File: src/rtl/prog_delay_sr.sv
// ---------------------------------------------------------------------------
// prog_delay_sr
//
// Run-time programmable delay line. It delays a data/valid stream by
// 1..MAX_DLY advance cycles so the stream lines up with a slower parallel
// path. Each stage tracks its own valid bit. A stall input holds every stage.
// A flush, either explicit or caused by a change of the requested delay,
// clears the stage valids and restarts the fill tracking. A snapshot of every
// stage is exported for debug.
//
// Parameters
//   DSIZE    data width in bits (>=1)
//   MAX_DLY  number of physical stages, largest selectable delay (>=2)
//   INIT_DLY active delay after reset (1..MAX_DLY)
//   DLY_W    width of the delay select / active delay
//
// Ports
//   clk      in   clock, all logic on the rising edge
//   rst      in   synchronous reset, active-high
//   en       in   advance enable; 0 holds all stages (stall)
//   flush    in   clear all stage valids, restart fill
//   din      in   input data
//   din_vld  in   input data valid
//   dly_sel  in   requested delay in advance cycles (0 -> 1, >MAX_DLY -> MAX_DLY)
//   dout     out  data at the active tap (stage cur_dly-1)
//   dout_vld out  valid at the active tap
//   primed   out  tap holds post-flush content (fill complete)
//   cur_dly  out  active (clamped) delay
//   pdout    out  raw data of all stages, stage 0 in the LSBs
//
// dout, dout_vld, primed and cur_dly are taken only from flops. No input
// reaches them combinationally.
// ---------------------------------------------------------------------------
module prog_delay_sr #(
  parameter int DSIZE    = 8,
  parameter int MAX_DLY  = 16,
  parameter int INIT_DLY = 4,
  parameter int DLY_W    = $clog2(MAX_DLY + 1)
) (
  input  logic                       clk,
  input  logic                       rst,
  input  logic                       en,
  input  logic                       flush,
  input  logic [DSIZE-1:0]           din,
  input  logic                       din_vld,
  input  logic [DLY_W-1:0]           dly_sel,
  output logic [DSIZE-1:0]           dout,
  output logic                       dout_vld,
  output logic                       primed,
  output logic [DLY_W-1:0]           cur_dly,
  output logic [MAX_DLY*DSIZE-1:0]   pdout
);

  // Fill-status states
  localparam logic [1:0] ST_EMPTY  = 2'd0;
  localparam logic [1:0] ST_FILL   = 2'd1;
  localparam logic [1:0] ST_PRIMED = 2'd2;

  // Stage storage
  logic [DSIZE-1:0]   stg_data_q [MAX_DLY];
  logic [DSIZE-1:0]   stg_data_d [MAX_DLY];
  logic [MAX_DLY-1:0] stg_vld_q;
  logic [MAX_DLY-1:0] stg_vld_d;

  // Control state
  logic [DLY_W-1:0]   cur_dly_q;
  logic [DLY_W-1:0]   cur_dly_d;
  logic [DLY_W-1:0]   fill_cnt_q;
  logic [DLY_W-1:0]   fill_cnt_d;
  logic [1:0]         state_q;
  logic [1:0]         state_d;

  // Derived control
  logic [DLY_W-1:0]   req_dly_s;
  logic               dly_chg_s;
  logic               flush_ev_s;

  // Clamp the requested delay into the legal range 1..MAX_DLY
  always_comb begin
    req_dly_s = dly_sel;
    if (dly_sel == DLY_W'(0)) begin
      req_dly_s = DLY_W'(1);
    end else if (dly_sel > DLY_W'(MAX_DLY)) begin
      req_dly_s = DLY_W'(MAX_DLY);
    end else begin
      req_dly_s = dly_sel;
    end
  end

  // A change of delay behaves exactly like an explicit flush, even while stalled
  always_comb begin
    dly_chg_s  = (req_dly_s != cur_dly_q);
    flush_ev_s = flush | dly_chg_s;
  end

  // Next-state for stages, active delay and fill-status FSM
  always_comb begin
    stg_data_d = stg_data_q;
    stg_vld_d  = stg_vld_q;
    cur_dly_d  = cur_dly_q;
    fill_cnt_d = fill_cnt_q;
    state_d    = state_q;

    if (flush_ev_s) begin
      // Flush wins over advance: din is dropped and stage data is left as is,
      // only the valids are cleared so stale data can never exit as valid.
      stg_vld_d  = '0;
      cur_dly_d  = req_dly_s;
      fill_cnt_d = DLY_W'(0);
      state_d    = ST_EMPTY;
    end else if (en) begin
      stg_data_d[0] = din;
      for (int i = 1; i < MAX_DLY; i++) begin
        stg_data_d[i] = stg_data_q[i-1];
      end
      stg_vld_d = {stg_vld_q[MAX_DLY-2:0], din_vld};

      // Bubbles count toward filling: the FSM tracks advance edges only
      case (state_q)
        ST_EMPTY: begin
          if (cur_dly_q == DLY_W'(1)) begin
            state_d    = ST_PRIMED;
            fill_cnt_d = cur_dly_q;
          end else begin
            state_d    = ST_FILL;
            fill_cnt_d = DLY_W'(1);
          end
        end
        ST_FILL: begin
          fill_cnt_d = fill_cnt_q + DLY_W'(1);
          if ((fill_cnt_q + DLY_W'(1)) == cur_dly_q) begin
            state_d = ST_PRIMED;
          end else begin
            state_d = ST_FILL;
          end
        end
        ST_PRIMED: begin
          // Saturated: the counter sits at the active delay
          state_d    = ST_PRIMED;
          fill_cnt_d = cur_dly_q;
        end
        default: begin
          // Unreachable encoding: recover through a clean restart
          state_d    = ST_EMPTY;
          fill_cnt_d = DLY_W'(0);
          stg_vld_d  = '0;
        end
      endcase
    end else begin
      // Stall: everything holds (defaults above)
      state_d = state_q;
    end
  end

  // State registers with synchronous reset
  always_ff @(posedge clk) begin
    if (rst) begin
      for (int i = 0; i < MAX_DLY; i++) begin
        stg_data_q[i] <= '0;
      end
      stg_vld_q  <= '0;
      cur_dly_q  <= DLY_W'(INIT_DLY);
      fill_cnt_q <= DLY_W'(0);
      state_q    <= ST_EMPTY;
    end else begin
      stg_data_q <= stg_data_d;
      stg_vld_q  <= stg_vld_d;
      cur_dly_q  <= cur_dly_d;
      fill_cnt_q <= fill_cnt_d;
      state_q    <= state_d;
    end
  end

  // Output tap: one-hot compare against the active delay keeps the mux
  // index free of width juggling; cur_dly_q is always in 1..MAX_DLY.
  always_comb begin
    dout     = '0;
    dout_vld = 1'b0;
    for (int i = 0; i < MAX_DLY; i++) begin
      if (cur_dly_q == DLY_W'(i + 1)) begin
        dout     = stg_data_q[i];
        dout_vld = stg_vld_q[i];
      end else begin
        dout     = dout;
        dout_vld = dout_vld;
      end
    end
  end

  // Status outputs and raw stage snapshot
  always_comb begin
    primed  = (state_q == ST_PRIMED);
    cur_dly = cur_dly_q;
    pdout   = '0;
    for (int i = 0; i < MAX_DLY; i++) begin
      pdout[i*DSIZE +: DSIZE] = stg_data_q[i];
    end
  end

endmodule

File: config.mk
export PLATFORM = asap7
export DESIGN_NAME = prog_delay_sr
export DESIGN_NICKNAME = d
export VERILOG_FILES = /design/src/rtl/prog_delay_sr.sv
export SDC_FILE = /design/constraint.sdc
export NUM_CORES = 1
export LEC_CHECK = 0
export BUFFER_PORTS_ARGS = -buffer_cell BUFx4_ASAP7_75t_R
export CAP_MARGIN = 20
export CORE_MARGIN = 2
export CORE_UTILIZATION = 45
export CORNER = BC
export CTS_BUF_LIST = BUFx8_ASAP7_75t_R
export DETAILED_ROUTE_END_ITERATION = 12
export PLACE_DENSITY = 0.68
export SLEW_MARGIN = 25
export SYNTH_ARGS = -nofsm -noshare
export SYNTH_HDL_FRONTEND = slang
export SYNTH_SLANG_ARGS = --single-unit
File: constraint.sdc
# times in ps, capacitances in fF
create_clock -name clk -period 570 [get_ports clk]
set_clock_uncertainty 15 [all_clocks]
set_input_delay 142.5 -clock clk [delete_from_list [all_inputs] [get_ports clk]]
set_output_delay 142.5 -clock clk [all_outputs]
set_load 1 [all_outputs]
==> results.txt, run 1 <==
----------------------------------------------------
[Synth]
  Synthesized instance count ... 899
  Register bit count reported by yosys ... 156
  Count of warnings emitted by yosys ... 1
  Post-synthesis net count ... 917
  Cell accounting for the most synthesized area ... DFFHQNx1_ASAP7_75t_R
  Number of different library cells in the post-synthesis netlist ... 38
  Most frequently used flop master after synthesis ... DFFHQNx1_ASAP7_75t_R
  Proportion of netlist area held by the largest area contributor ... 39.0%
  Ranking of synthesized cells by instance count ... 156 x DFFHQNx1_ASAP7_75t_R, 143 x INVx1_ASAP7_75t_R, 137 x AO21x1_ASAP7_75t_R
  Most frequent cell after synthesis ... DFFHQNx1_ASAP7_75t_R
  Synthesized area per cell ... 0.130 sq um
  Area of the mapped netlist ... 117 sq um
  Top post-synthesis cells by area ... DFFHQNx1_ASAP7_75t_R 39%, AOI21x1_ASAP7_75t_R 12%, AO21x1_ASAP7_75t_R 10%
  Sequential area share after synthesis ... 39.0%
  Share of async-settable or async-resettable flops after synthesis ... 0%

[Worst setup path]
  Critical Path End Type ... output port
  Length in cells of the worst reg-to-reg path ... 7
  Type of the worst setup path ... flop to output port
  Max FO, Critical Path ... 18
  Endpoint of the worst register-to-register path ... pdout[114]
  Data arrival time of the critical path ... 335 ps
  Worst setup SP type ... flop
  Worst reg2reg path startpoint ... cur_dly[1]
  CP required ... 413 ps
  Flop2flop setup slack ... 216 ps

[Power and ir drop]
  Seq pwr share ... 51.3%
  P per Cell Area ... 6250 nW/um^2
  IR Drop Worst-Case VDD ... 0.00238 V
  Net Sw Power ... 221 uW
  Combinational power share ... 9.8%
  Static Leak ... 0.0848 uW
  Relative contribution of the clock network to total power ... 38.9%
  Internal power ... 620 uW
  Switching power as a share of total power ... 26.3%

[Hold path]
  Worst min-delay path startpoint ... pdout[77]
  Path category of the worst min-delay check ... flop to flop
  End of the worst hold path ... pdout[77]
  Worst Hold Path Cells ... 1

[Drt]
  Detailed-route wire length ... 2.92 mm
  Routed length on M3 ... 1.39 mm
  Vias per cell ... 7.40
  Max Used Layer ... M5
  Iteration count of the initial detailed-routing pass ... 4
  Average detailed-routed wire length per instance ... 2.54 microns
  DRC violation total after the first TritonRoute iteration ... 219
  Detailed-route via count ... 8494
  Final antenna-violating net count ... 0
  Routed length on M2 ... 1.17 mm
  Remaining DRCs ... 0
  M4 WL post-DR ... 250 microns

[Layout]
  Synth-to-Final Area Change ... 15.2%
  Area used by multi-input combinational logic ... 57.2 sq um
  Post-layout net count ... 1036
  Final core utilization ... 52.6%
  Number of diodes ... 0
  Filler instances ... 1352
  Area taken by flip-flops and latches ... 45.5 sq um
  Layout cell share with drive strength beyond 1 ... 31.7%
  Final Instance Count excl. Fillers ... 1148

[STA]
  Sum of negative setup slack ... 0 ps
  Max Clock Freq ... 2.03 GHz
  Tmin final ... 492 ps
  Minimum hold slack ... 23.8 ps
  RSZ-0062 raised after global routing ... false
  Worst slew slack as a fraction of its limit ... 38.5%
  Pins over their slew limit ... 0
  Number of setup violations in the final report ... 0
  Final Hold Vio Count ... 0
  Worst Tran Pin Value ... 197 ps
  Share of the cycle needed by the critical path after routing ... 86.4%
  Least setup slack across all paths after layout ... 77.8 ps

[Clock network]
  Number of resized instances in the post-cts repair step ... 0
  Clock tree from TritonCTS ... built
  H-Tree Level Count ... 4
  Number of buffers inserted for hold repair after clock tree synthesis ... 0
  # Post-CTS Setup Buffers ... 0
  Cts bufs inserted ... 17
  Post-CTS clock slew at the launch and capture registers of the worst setup and hold paths ... 15 ps
  Clk Tree Root Cell ... BUFx8_ASAP7_75t_R
  CTS Buffer Depth ... 2
  Clock latency on the worst-skew pair ... 48 ps
  Clock net sink count ... 156

[Die]
  Placeable Area ... 255 sq um
  Effective utilization at floorplan ... 45.7%
  Height of the die ... 20.1 microns
  Cell Rows ... 59
  Die X ... 20.1 microns
  Count of boundary I/O pins ... 161
  Die Outline Area ... 404 sq um

[GRT]
  Number of global-route vias before repair ... 7477
  GRT Total Usage ... 8.52%
  First-pass GRT wire length ... 4.41 mm
  Global route total overflow ... 0
  Maximum number of pins on one net before global-route repair ... 68

[Place]
  Post-placement worst setup slack ... 131 ps
  Port buffer count ... 160
  Detailed placer's ending HPWL ... 2.11 mm
  Final GP Congestion ... 0.589
  Total placed cells including tap cells ... 1116

[Run status]
  Run status ... completed

[Job]
  Number of maximum-capacitance constraint violations ... 0

----------------------------------------------------
## critical path, stage by stage (launching register included)
cell                  delay, ps
DFFHQNx1_ASAP7_75t_R         70
NAND2x1_ASAP7_75t_R          21
OR3x1_ASAP7_75t_R            58
NOR2x1_ASAP7_75t_R           56
AO21x1_ASAP7_75t_R           23
AOI21x1_ASAP7_75t_R           7
OR4x2_ASAP7_75t_R            28
BUFx4_ASAP7_75t_R            19
## kinds of logic (layout without fill, tap and decap cells)
kind of cell | count (synthesis) | in the layout | synth area share [%]
buffers and inverters | 215 | 346 | 12.0
and+or+nand+nor | 130 | 130 | 10.3
AOI/OAI and AO/OA | 390 | 390 | 37.5
xor gates and xnor gates | 8 | 8 | 1.11
DFF | 156 | 156 | 39.0
## sequential cells by signal, summed over array words and instances (netlist names)
signal / flops
pdout: 128
stg_vld_q: 16
cur_dly: 5
fill_cnt_q: 5
state_q: 2
## metal layers
| layer | up-vias | track usage [%] |
|---|---|---|
| M1 | 3321 | - |
| M2 | 4583 | 19.7 |
| M3 | 476 | 16.5 |
| M4 | 114 | 3.04 |
| M5 | 0 | 2.23 |
| M6 | 0 | 0 |
| M7 | - | 0 |
## per-stage QoR
step | cell area [sq um] | total power [uW]
after CTS | 134 | 841
after global placement | 130 | 527
after floorplan | 117 | 507
after global routing | 134 | 857
final | 134 | 841
after detailed placement | 130 | 527
## power groups by stage
stage                     combinational, uW  clock [uW]  sequential, uW
after floorplan                        65.5           0             442
after global placement                 81.7           0             445
after detailed placement               82.0           0             445
after CTS                              82.2         328             432
after global routing                   86.5         339             432
final                                  82.8         327             431
## cell type report
type	instances	share of cell area (%)
clock buffer	18	2.34
clock inverter	13	1.01
inverter	147	4.83
multi-input combinational	528	42.5
sequential	156	33.8
tap	118	2.56
timing repair buffer	168	12.9
## worst max-delay path by stage
stage,startpoint,endpoint,slack [ps]
floorplan,cur_dly[3],dout[2],207
global placement,cur_dly[0],dout[2],135
detailed placement,cur_dly[0],dout[2],131
CTS,cur_dly[0],dout[2],76
global route,cur_dly[0],dout[2],67
finish,cur_dly[0],dout[2],78
## layout by cell type (no fill, tap or decap), types with 2 or more instances in the layout
| cell type | n |
|---|---|
| OR2x2_ASAP7_75t_R | 7 |
| NOR2x1_ASAP7_75t_R | 23 |
| INVx4_ASAP7_75t_R | 2 |
| BUFx6f_ASAP7_75t_R | 2 |
| OAI22x1_ASAP7_75t_R | 9 |
| OR4x1_ASAP7_75t_R | 11 |
| OA211x2_ASAP7_75t_R | 11 |
| INVx6_ASAP7_75t_R | 3 |
| AO21x1_ASAP7_75t_R | 137 |
| BUFx8_ASAP7_75t_R | 18 |
| OA22x2_ASAP7_75t_R | 57 |
| AND3x1_ASAP7_75t_R | 21 |
| AOI21x1_ASAP7_75t_R | 119 |
| DFFHQNx1_ASAP7_75t_R | 156 |
| OA21x2_ASAP7_75t_R | 29 |
| INVx2_ASAP7_75t_R | 6 |
| OA33x2_ASAP7_75t_R | 2 |
| AOI211x1_ASAP7_75t_R | 8 |
| AND4x1_ASAP7_75t_R | 2 |
| NOR2x2_ASAP7_75t_R | 2 |
| OR3x1_ASAP7_75t_R | 26 |
| AO32x1_ASAP7_75t_R | 2 |
| OR4x2_ASAP7_75t_R | 2 |
| BUFx4_ASAP7_75t_R | 160 |
| INVx1_ASAP7_75t_R | 143 |
| NAND2x1_ASAP7_75t_R | 23 |
| AND2x2_ASAP7_75t_R | 4 |
| OR5x1_ASAP7_75t_R | 5 |
| XNOR2x2_ASAP7_75t_R | 6 |
| OAI21x1_ASAP7_75t_R | 10 |
| AO221x1_ASAP7_75t_R | 3 |
| INVx3_ASAP7_75t_R | 5 |
| NOR3x1_ASAP7_75t_R | 2 |
| BUFx3_ASAP7_75t_R | 5 |
No activity file was read; power rests on OpenSTA's default activity.
==> run 2, diff against run 1 <==
--- a/config.mk
+++ b/config.mk
@@ -12,7 +12,7 @@
 export CORNER = BC
 export CTS_BUF_LIST = BUFx8_ASAP7_75t_R
 export DETAILED_ROUTE_END_ITERATION = 12
-export PLACE_DENSITY = 0.68
+export PLACE_DENSITY = 0.67
 export SLEW_MARGIN = 25
 export SYNTH_ARGS = -nofsm -noshare
 export SYNTH_HDL_FRONTEND = slang
==> run 2 against run 1 <==
Sequential power about the same. Utilization decreased by 0.097 points. Cell count unchanged. Critical path depth unchanged. Die area is the same. First-iteration DRC count up 38%. Count of clock-buffer cells in the layout is the same. Routed wire length is 0.65% higher. Via count up 2.1%. Critical path type unchanged. Largest cell class unchanged.
==> results.txt, run 2 (synthesis gave the netlist of run 1 again) <==
----------------------------------------------------
[Worst setup path]
  Worst setup SP type ... flop
  Max FO, Critical Path ... 18 (unchanged)
  Data arrival time of the critical path ... 334 ps (about the same)
  Critical Path Source ... cur_dly[0]
  Critical Path End Type ... output port
  CP required ... 413 ps (about the same)
  Worst reg2reg path startpoint ... cur_dly[1]
  Type of the worst setup path ... flop to output port

[Drt]
  M4 WL post-DR ... 263 microns (+5.2%)
  Routed length on M3 ... 1.37 mm (-1.7%)
  Vias per cell ... 7.55 (+2.1%)
  DRC violation total after the first TritonRoute iteration ... 302 (+38%)
  Detailed-route wire length ... 2.93 mm (+0.65%)
  Remaining DRCs ... 0 (unchanged)
  Routed length on M2 ... 1.19 mm (+2.1%)
  Average detailed-routed wire length per instance ... 2.56 microns (+0.65%)
  Max Used Layer ... M7
  Final antenna-violating net count ... 0 (unchanged)
  Iteration count of the initial detailed-routing pass ... 4 (unchanged)
  Detailed-route via count ... 8670 (+2.1%)

[Die]
  Count of boundary I/O pins ... 161 (unchanged)
  Height of the die ... 20.1 microns (unchanged)
  Cell Rows ... 59 (unchanged)
  Die Outline Area ... 404 sq um (unchanged)
  Die X ... 20.1 microns (unchanged)
  Placeable Area ... 255 sq um (unchanged)
  Effective utilization at floorplan ... 45.7% (unchanged)

[Clock network]
  Clock latency on the worst-skew pair ... 49 ps (about the same)
  Number of buffers inserted for hold repair after clock tree synthesis ... 0 (unchanged)
  Number of resized instances in the post-cts repair step ... 0 (unchanged)
  H-Tree Level Count ... 4 (unchanged)
  # Post-CTS Setup Buffers ... 0 (unchanged)
  Post-CTS clock slew at the launch and capture registers of the worst setup and hold paths ... 17 ps (+2 ps)
  Cts bufs inserted ... 17 (unchanged)
  Clock net sink count ... 156 (unchanged)
  Clk Tree Root Cell ... BUFx8_ASAP7_75t_R
  CTS Buffer Depth ... 2 (unchanged)
  Clock tree from TritonCTS ... built

[Layout]
  Largest register FFs ... 128 (unchanged)
  Synth-to-Final Area Change ... 15.0%
  Post-layout net count ... 1035 (-0.097%)
  Filler instances ... 1393 (+3.0%)
  Commonest cells after routing, fill and taps aside ... 160 x BUFx4_ASAP7_75t_R, 156 x DFFHQNx1_ASAP7_75t_R, 144 x INVx1_ASAP7_75t_R
  Final Instance Count excl. Fillers ... 1148 (unchanged)
  Area taken by flip-flops and latches ... 45.5 sq um (unchanged)
  Number of diodes ... 0 (unchanged)
  Most common library cell in the layout ignoring fill and taps ... BUFx4_ASAP7_75t_R
  Area used by multi-input combinational logic ... 57.2 sq um (unchanged)
  Layout cell share with drive strength beyond 1 ... 31.7% (-0.097 points)

[GRT]
  Maximum number of pins on one net before global-route repair ... 66 (-2.9%)
  GRT Total Usage ... 8.53% (+0.012 points)
  Global route total overflow ... 0 (unchanged)
  Number of global-route vias before repair ... 7531 (+0.72%)
  First-pass GRT wire length ... 4.44 mm (+0.66%)

[Power and ir drop]
  IR Drop Worst-Case VDD ... 0.00207 V (-13%)
  Overall power ... 839 uW (-0.19%)
  P per Cell Area ... 6250 nW/um^2 (about the same)
  Static Leak ... 0.0841 uW (-0.82%)

[Place]
  Port buffer count ... 160 (unchanged)
  Detailed placer's ending HPWL ... 2.15 mm (+1.7%)
  Total placed cells including tap cells ... 1116 (unchanged)
  Final GP Congestion ... 0.577 (-2.0%)
  Post-placement worst setup slack ... 134 ps (+2.92 ps)

[STA]
  Sum of negative setup slack ... 0 ps (unchanged)
  Number of setup violations in the final report ... 0 (unchanged)
  Pins over their slew limit ... 0 (unchanged)
  Max Clock Freq ... 2.03 GHz (about the same)
  Least setup slack across all paths after layout ... 78.2 ps (+0.488 ps)
  Final Hold Vio Count ... 0 (unchanged)
  Share of the cycle needed by the critical path after routing ... 86.3% (about the same)
  Minimum hold slack ... 23.6 ps (-0.164 ps)
  RSZ-0062 raised after global routing ... false
  Worst Tran Pin Value ... 199 ps (+2.26 ps)
  Tmin final ... 492 ps (-0.488 ps)
  Worst slew slack as a fraction of its limit ... 37.8% (-0.71 points)

[Hold path]
  Worst min-delay path startpoint ... pdout[78]
  Path category of the worst min-delay check ... flop to flop

[Job]
  Number of maximum-capacitance constraint violations ... 0 (unchanged)

[Run status]
  Run status ... completed

----------------------------------------------------
-- run 2: cell count changes in the layout (fill, tap and decap cells not counted), sizes merged --
cell  before  now
INV      159  160
BUF      186  185
-- run 2: per-layer routing --
metal / vias up / global-route usage [%]
M5: 2 / 2.17
M6: 2 / 0
M4: 122 / 2.94
M1: 3320 / -
M7: - / 0.180
M3: 496 / 16.4
M2: 4728 / 20.0
-- run 2: worst max-delay path, stage by stage (launching register included) --
cell and delay [ps]:
DFFHQNx1_ASAP7_75t_R 70, NAND2x1_ASAP7_75t_R 21, OR3x1_ASAP7_75t_R 58, NOR2x1_ASAP7_75t_R 57, AO21x1_ASAP7_75t_R 23, AOI21x1_ASAP7_75t_R 8
OR4x2_ASAP7_75t_R 28, BUFx4_ASAP7_75t_R 19
-- run 2: power by group --
part           total, uW  internal [uW]  leakage (uW)  switching (uW)
registers            431            421        0.0257            9.76
logic               83.0           42.1        0.0548            40.9
clock network        325            156       0.00358             169
total                839            620        0.0841             219
-- run 2: cell type report --
type,instances,area share (%)
Sequential cell,156,33.9
Tap cell,118,2.56
Inverter,147,4.83
Clock inverter,14,1.02
Clock buffer,18,2.35
Timing Repair Buffer,167,12.8
Multi-Input combinational cell,528,42.6
-- run 2: path summary, 6_finish.rpt --
kind                                   end  slack, ps  depth (start not counted)
worst min-delay path             pdout[78]         24                          1
worst min register to register   pdout[78]         24                          1
worst max-delay path               dout[2]         78                          7
worst max register to register  pdout[114]        209                          6
-- run 2: through the flow --
step / area, sq um / util, %
finish: 134 / 52.5
global route: 134 / 52.5
CTS: 134 / 52.5
detailed placement: 130 / 50.8
global placement: 130 / 50.8
floorplan: 117 / -
==> run 3, diff against run 2 <==
--- a/config.mk
+++ b/config.mk
@@ -12,6 +12,7 @@
 export CORNER = BC
 export CTS_BUF_LIST = BUFx8_ASAP7_75t_R
 export DETAILED_ROUTE_END_ITERATION = 12
+export MAX_ROUTING_LAYER = M5
 export PLACE_DENSITY = 0.67
 export SLEW_MARGIN = 25
 export SYNTH_ARGS = -nofsm -noshare
==> run 3 against run 2 <==
Combinational power is essentially flat. Critical path depth is the same. Clock power decreased by 6.2%. Fmax about the same. Hold slack improved by 0.35 ps. Via count fell by 2.5%. Setup slack got worse by 0.19 ps.
==> results.txt, run 3 (synthesis gave the netlist of run 1 again) <==
----------------------------------------------------
[Drt]
  Average detailed-routed wire length per instance ... 2.55 microns (-0.34%)
  Final antenna-violating net count ... 0 (unchanged)
  M4 WL post-DR ... 253 microns (-3.8%)
  Vias per cell ... 7.37 (-2.4%)
  Detailed-route via count ... 8450 (-2.5%)
  Remaining DRCs ... 0 (unchanged)
  Iteration count of the initial detailed-routing pass ... 4 (unchanged)
  Routed length on M3 ... 1.36 mm (-0.66%)
  Routed length on M2 ... 1.20 mm (+0.50%)
  DRC violation total after the first TritonRoute iteration ... 264 (-13%)
  Detailed-route wire length ... 2.92 mm (-0.51%)

[GRT]
  First-pass GRT wire length ... 4.40 mm (-0.79%)
  Number of global-route vias before repair ... 7563 (+0.42%)
  Maximum number of pins on one net before global-route repair ... 68 (+3.0%)
  GRT Total Usage ... 11.0% (+2.5 points)
  Global route total overflow ... 0 (unchanged)

[Layout]
  Post-layout net count ... 1035 (unchanged)
  Synth-to-Final Area Change ... 14.5%
  Largest register FFs ... 128 (unchanged)
  Number of diodes ... 0 (unchanged)
  Filler instances ... 1362 (-2.2%)
  Commonest cells after routing, fill and taps aside ... 160 x BUFx4_ASAP7_75t_R, 156 x DFFHQNx1_ASAP7_75t_R, 144 x INVx1_ASAP7_75t_R
  Most common library cell in the layout ignoring fill and taps ... BUFx4_ASAP7_75t_R
  Area used by multi-input combinational logic ... 57.2 sq um (unchanged)
  Layout cell share with drive strength beyond 1 ... 31.5% (-0.13 points)
  Area taken by flip-flops and latches ... 45.5 sq um (unchanged)
  Final design area excluding fillers ... 134 sq um (-0.43%)

[Place]
  Final GP Congestion ... 0.679 (+18%)
  Placed cell area ... 130 sq um (unchanged)
  Detailed placer's ending HPWL ... 2.14 mm (-0.35%)
  Port buffer count ... 160 (unchanged)

[Worst setup path]
  Length in cells of the worst reg-to-reg path ... 6 (unchanged)
  CP required ... 413 ps (about the same)
  Critical Path End Type ... output port
  Cell with the largest stage delay on the worst path ... DFFHQNx1_ASAP7_75t_R
  Critical Path Max Stage Delay ... 68 ps (-2 ps)
  Type of the worst setup path ... flop to output port
  Worst setup SP type ... flop
  Critical Path Source ... cur_dly[2]
  Cell-by-cell trace of the critical path ... INVx2, OR3x1, NOR2x1, AO21x1, AOI21x1, OR4x2, BUFx4
  Worst reg2reg path startpoint ... cur_dly[1]
  Data arrival time of the critical path ... 334 ps (about the same)
  Max FO, Critical Path ... 18 (unchanged)

[STA]
  Final Hold Vio Count ... 0 (unchanged)
  Worst slew slack as a fraction of its limit ... 32.2% (-5.6 points)
  Max Clock Freq ... 2.03 GHz (about the same)
  Share of the cycle needed by the critical path after routing ... 86.3% (about the same)
  Tmin final ... 492 ps (+0.192 ps)
  Sum of negative setup slack ... 0 ps (unchanged)
  Number of setup violations in the final report ... 0 (unchanged)
  RSZ-0062 raised after global routing ... false
  Worst Tran Pin Value ... 217 ps (+17.9 ps)
  Pins over their slew limit ... 0 (unchanged)

[Clock network]
  Clk Tree Root Cell ... BUFx8_ASAP7_75t_R
  H-Tree Level Count ... 4 (unchanged)
  # Post-CTS Setup Buffers ... 0 (unchanged)
  Clock latency on the worst-skew pair ... 49 ps (about the same)
  Clock tree from TritonCTS ... built
  Clock net sink count ... 156 (unchanged)
  Number of buffers inserted for hold repair after clock tree synthesis ... 0 (unchanged)
  CTS Buffer Depth ... 2 (unchanged)
  Post-CTS clock slew at the launch and capture registers of the worst setup and hold paths ... 15 ps (-2 ps)
  Cts bufs inserted ... 17 (unchanged)
  Number of resized instances in the post-cts repair step ... 0 (unchanged)

[Power and ir drop]
  Static Leak ... 0.0837 uW (-0.41%)
  Combinational power share ... 10.1% (+0.2 points)
  Internal power ... 609 uW (-1.7%)
  Net Sw Power ... 211 uW (-3.9%)
  P per Cell Area ... 6140 nW/um^2 (-1.9%)
  Relative contribution of the clock network to total power ... 37.2% (-1.5 points)
  Switching power as a share of total power ... 25.7% (-0.44 points)
  Seq pwr share ... 52.6% (+1.2 points)
  IR Drop Worst-Case VDD ... 0.00232 V (+12%)

[Die]
  Effective utilization at floorplan ... 45.7% (unchanged)
  Die Outline Area ... 404 sq um (unchanged)
  Placeable Area ... 255 sq um (unchanged)
  Die X ... 20.1 microns (unchanged)
  Height of the die ... 20.1 microns (unchanged)
  Count of boundary I/O pins ... 161 (unchanged)
  Cell Rows ... 59 (unchanged)

[Hold path]
  Worst Hold Path Cells ... 1 (unchanged)
  Worst min-delay path startpoint ... pdout[75]
  Path category of the worst min-delay check ... flop to flop

[Job]
  Number of maximum-capacitance constraint violations ... 0 (unchanged)

[Run status]
  Run status ... completed

----------------------------------------------------
[run 3: cell count changes in the layout (fill, tap and decap cells not counted), sizes merged]
cell	delta
CKINVDC	-1
BUF	-1
[run 3: routing by layer]
metal / global-route usage, % / vias up / share of wire (%)
M7: - / - / 0
M2: 20.1 / 4553 / 41
M5: 2.25 / 0 / 3.7
M3: 16.2 / 467 / 47
M1: - / 3318 / -
M4: 2.63 / 112 / 8.7
M6: - / 0 / 0
[run 3: worst paths after layout]
kind                              endpoint  slack, ps
worst max-delay path               dout[2]         78
worst min-delay path             pdout[75]         24
worst max register to register  pdout[100]        196
worst min register to register   pdout[75]         24
[run 3: power groups by stage]
stage | Sequential (uW) | Combinational, uW | Clock, uW
after global placement | 445 | 81.7 | 0
final | 432 | 82.9 | 305
after CTS | 432 | 82.1 | 308
after global routing | 432 | 86.4 | 320
after floorplan | 442 | 65.5 | 0
after detailed placement | 445 | 82.0 | 0
[run 3: layout make-up]
type	instances	share of cell area, %
repair buffers	167	12.8
well taps	118	2.58
inverters	147	4.86
clock buffers	17	2.23
clock inverters	13	0.720
multi-input cells	528	42.8
flip-flops and latches	156	34.0
[run 3: critical path: cells and delay by family (launching register included)]
kind / cells / cell delay [ps]
buffers and inverters: 2 / 41
AO/OA/AOI/OAI: 2 / 30
AND/OR/NAND/NOR: 3 / 142
flip-flops: 1 / 68
[run 3: through the flow]
step / cells / util (%) / power [uW] / hold WS, ps / worst slack, ps
floorplan: 899 / - / 507 / 22.3 / 207
global placement: 1116 / 50.8 / 527 / 23.4 / 136
detailed placement: 1116 / 50.8 / 527 / 23.8 / 135
CTS: 1146 / 52.3 / 822 / 24.1 / 80.2
global route: 1146 / 52.3 / 838 / 24.9 / 70.8
finish: 1146 / 52.3 / 820 / 24.0 / 78.1
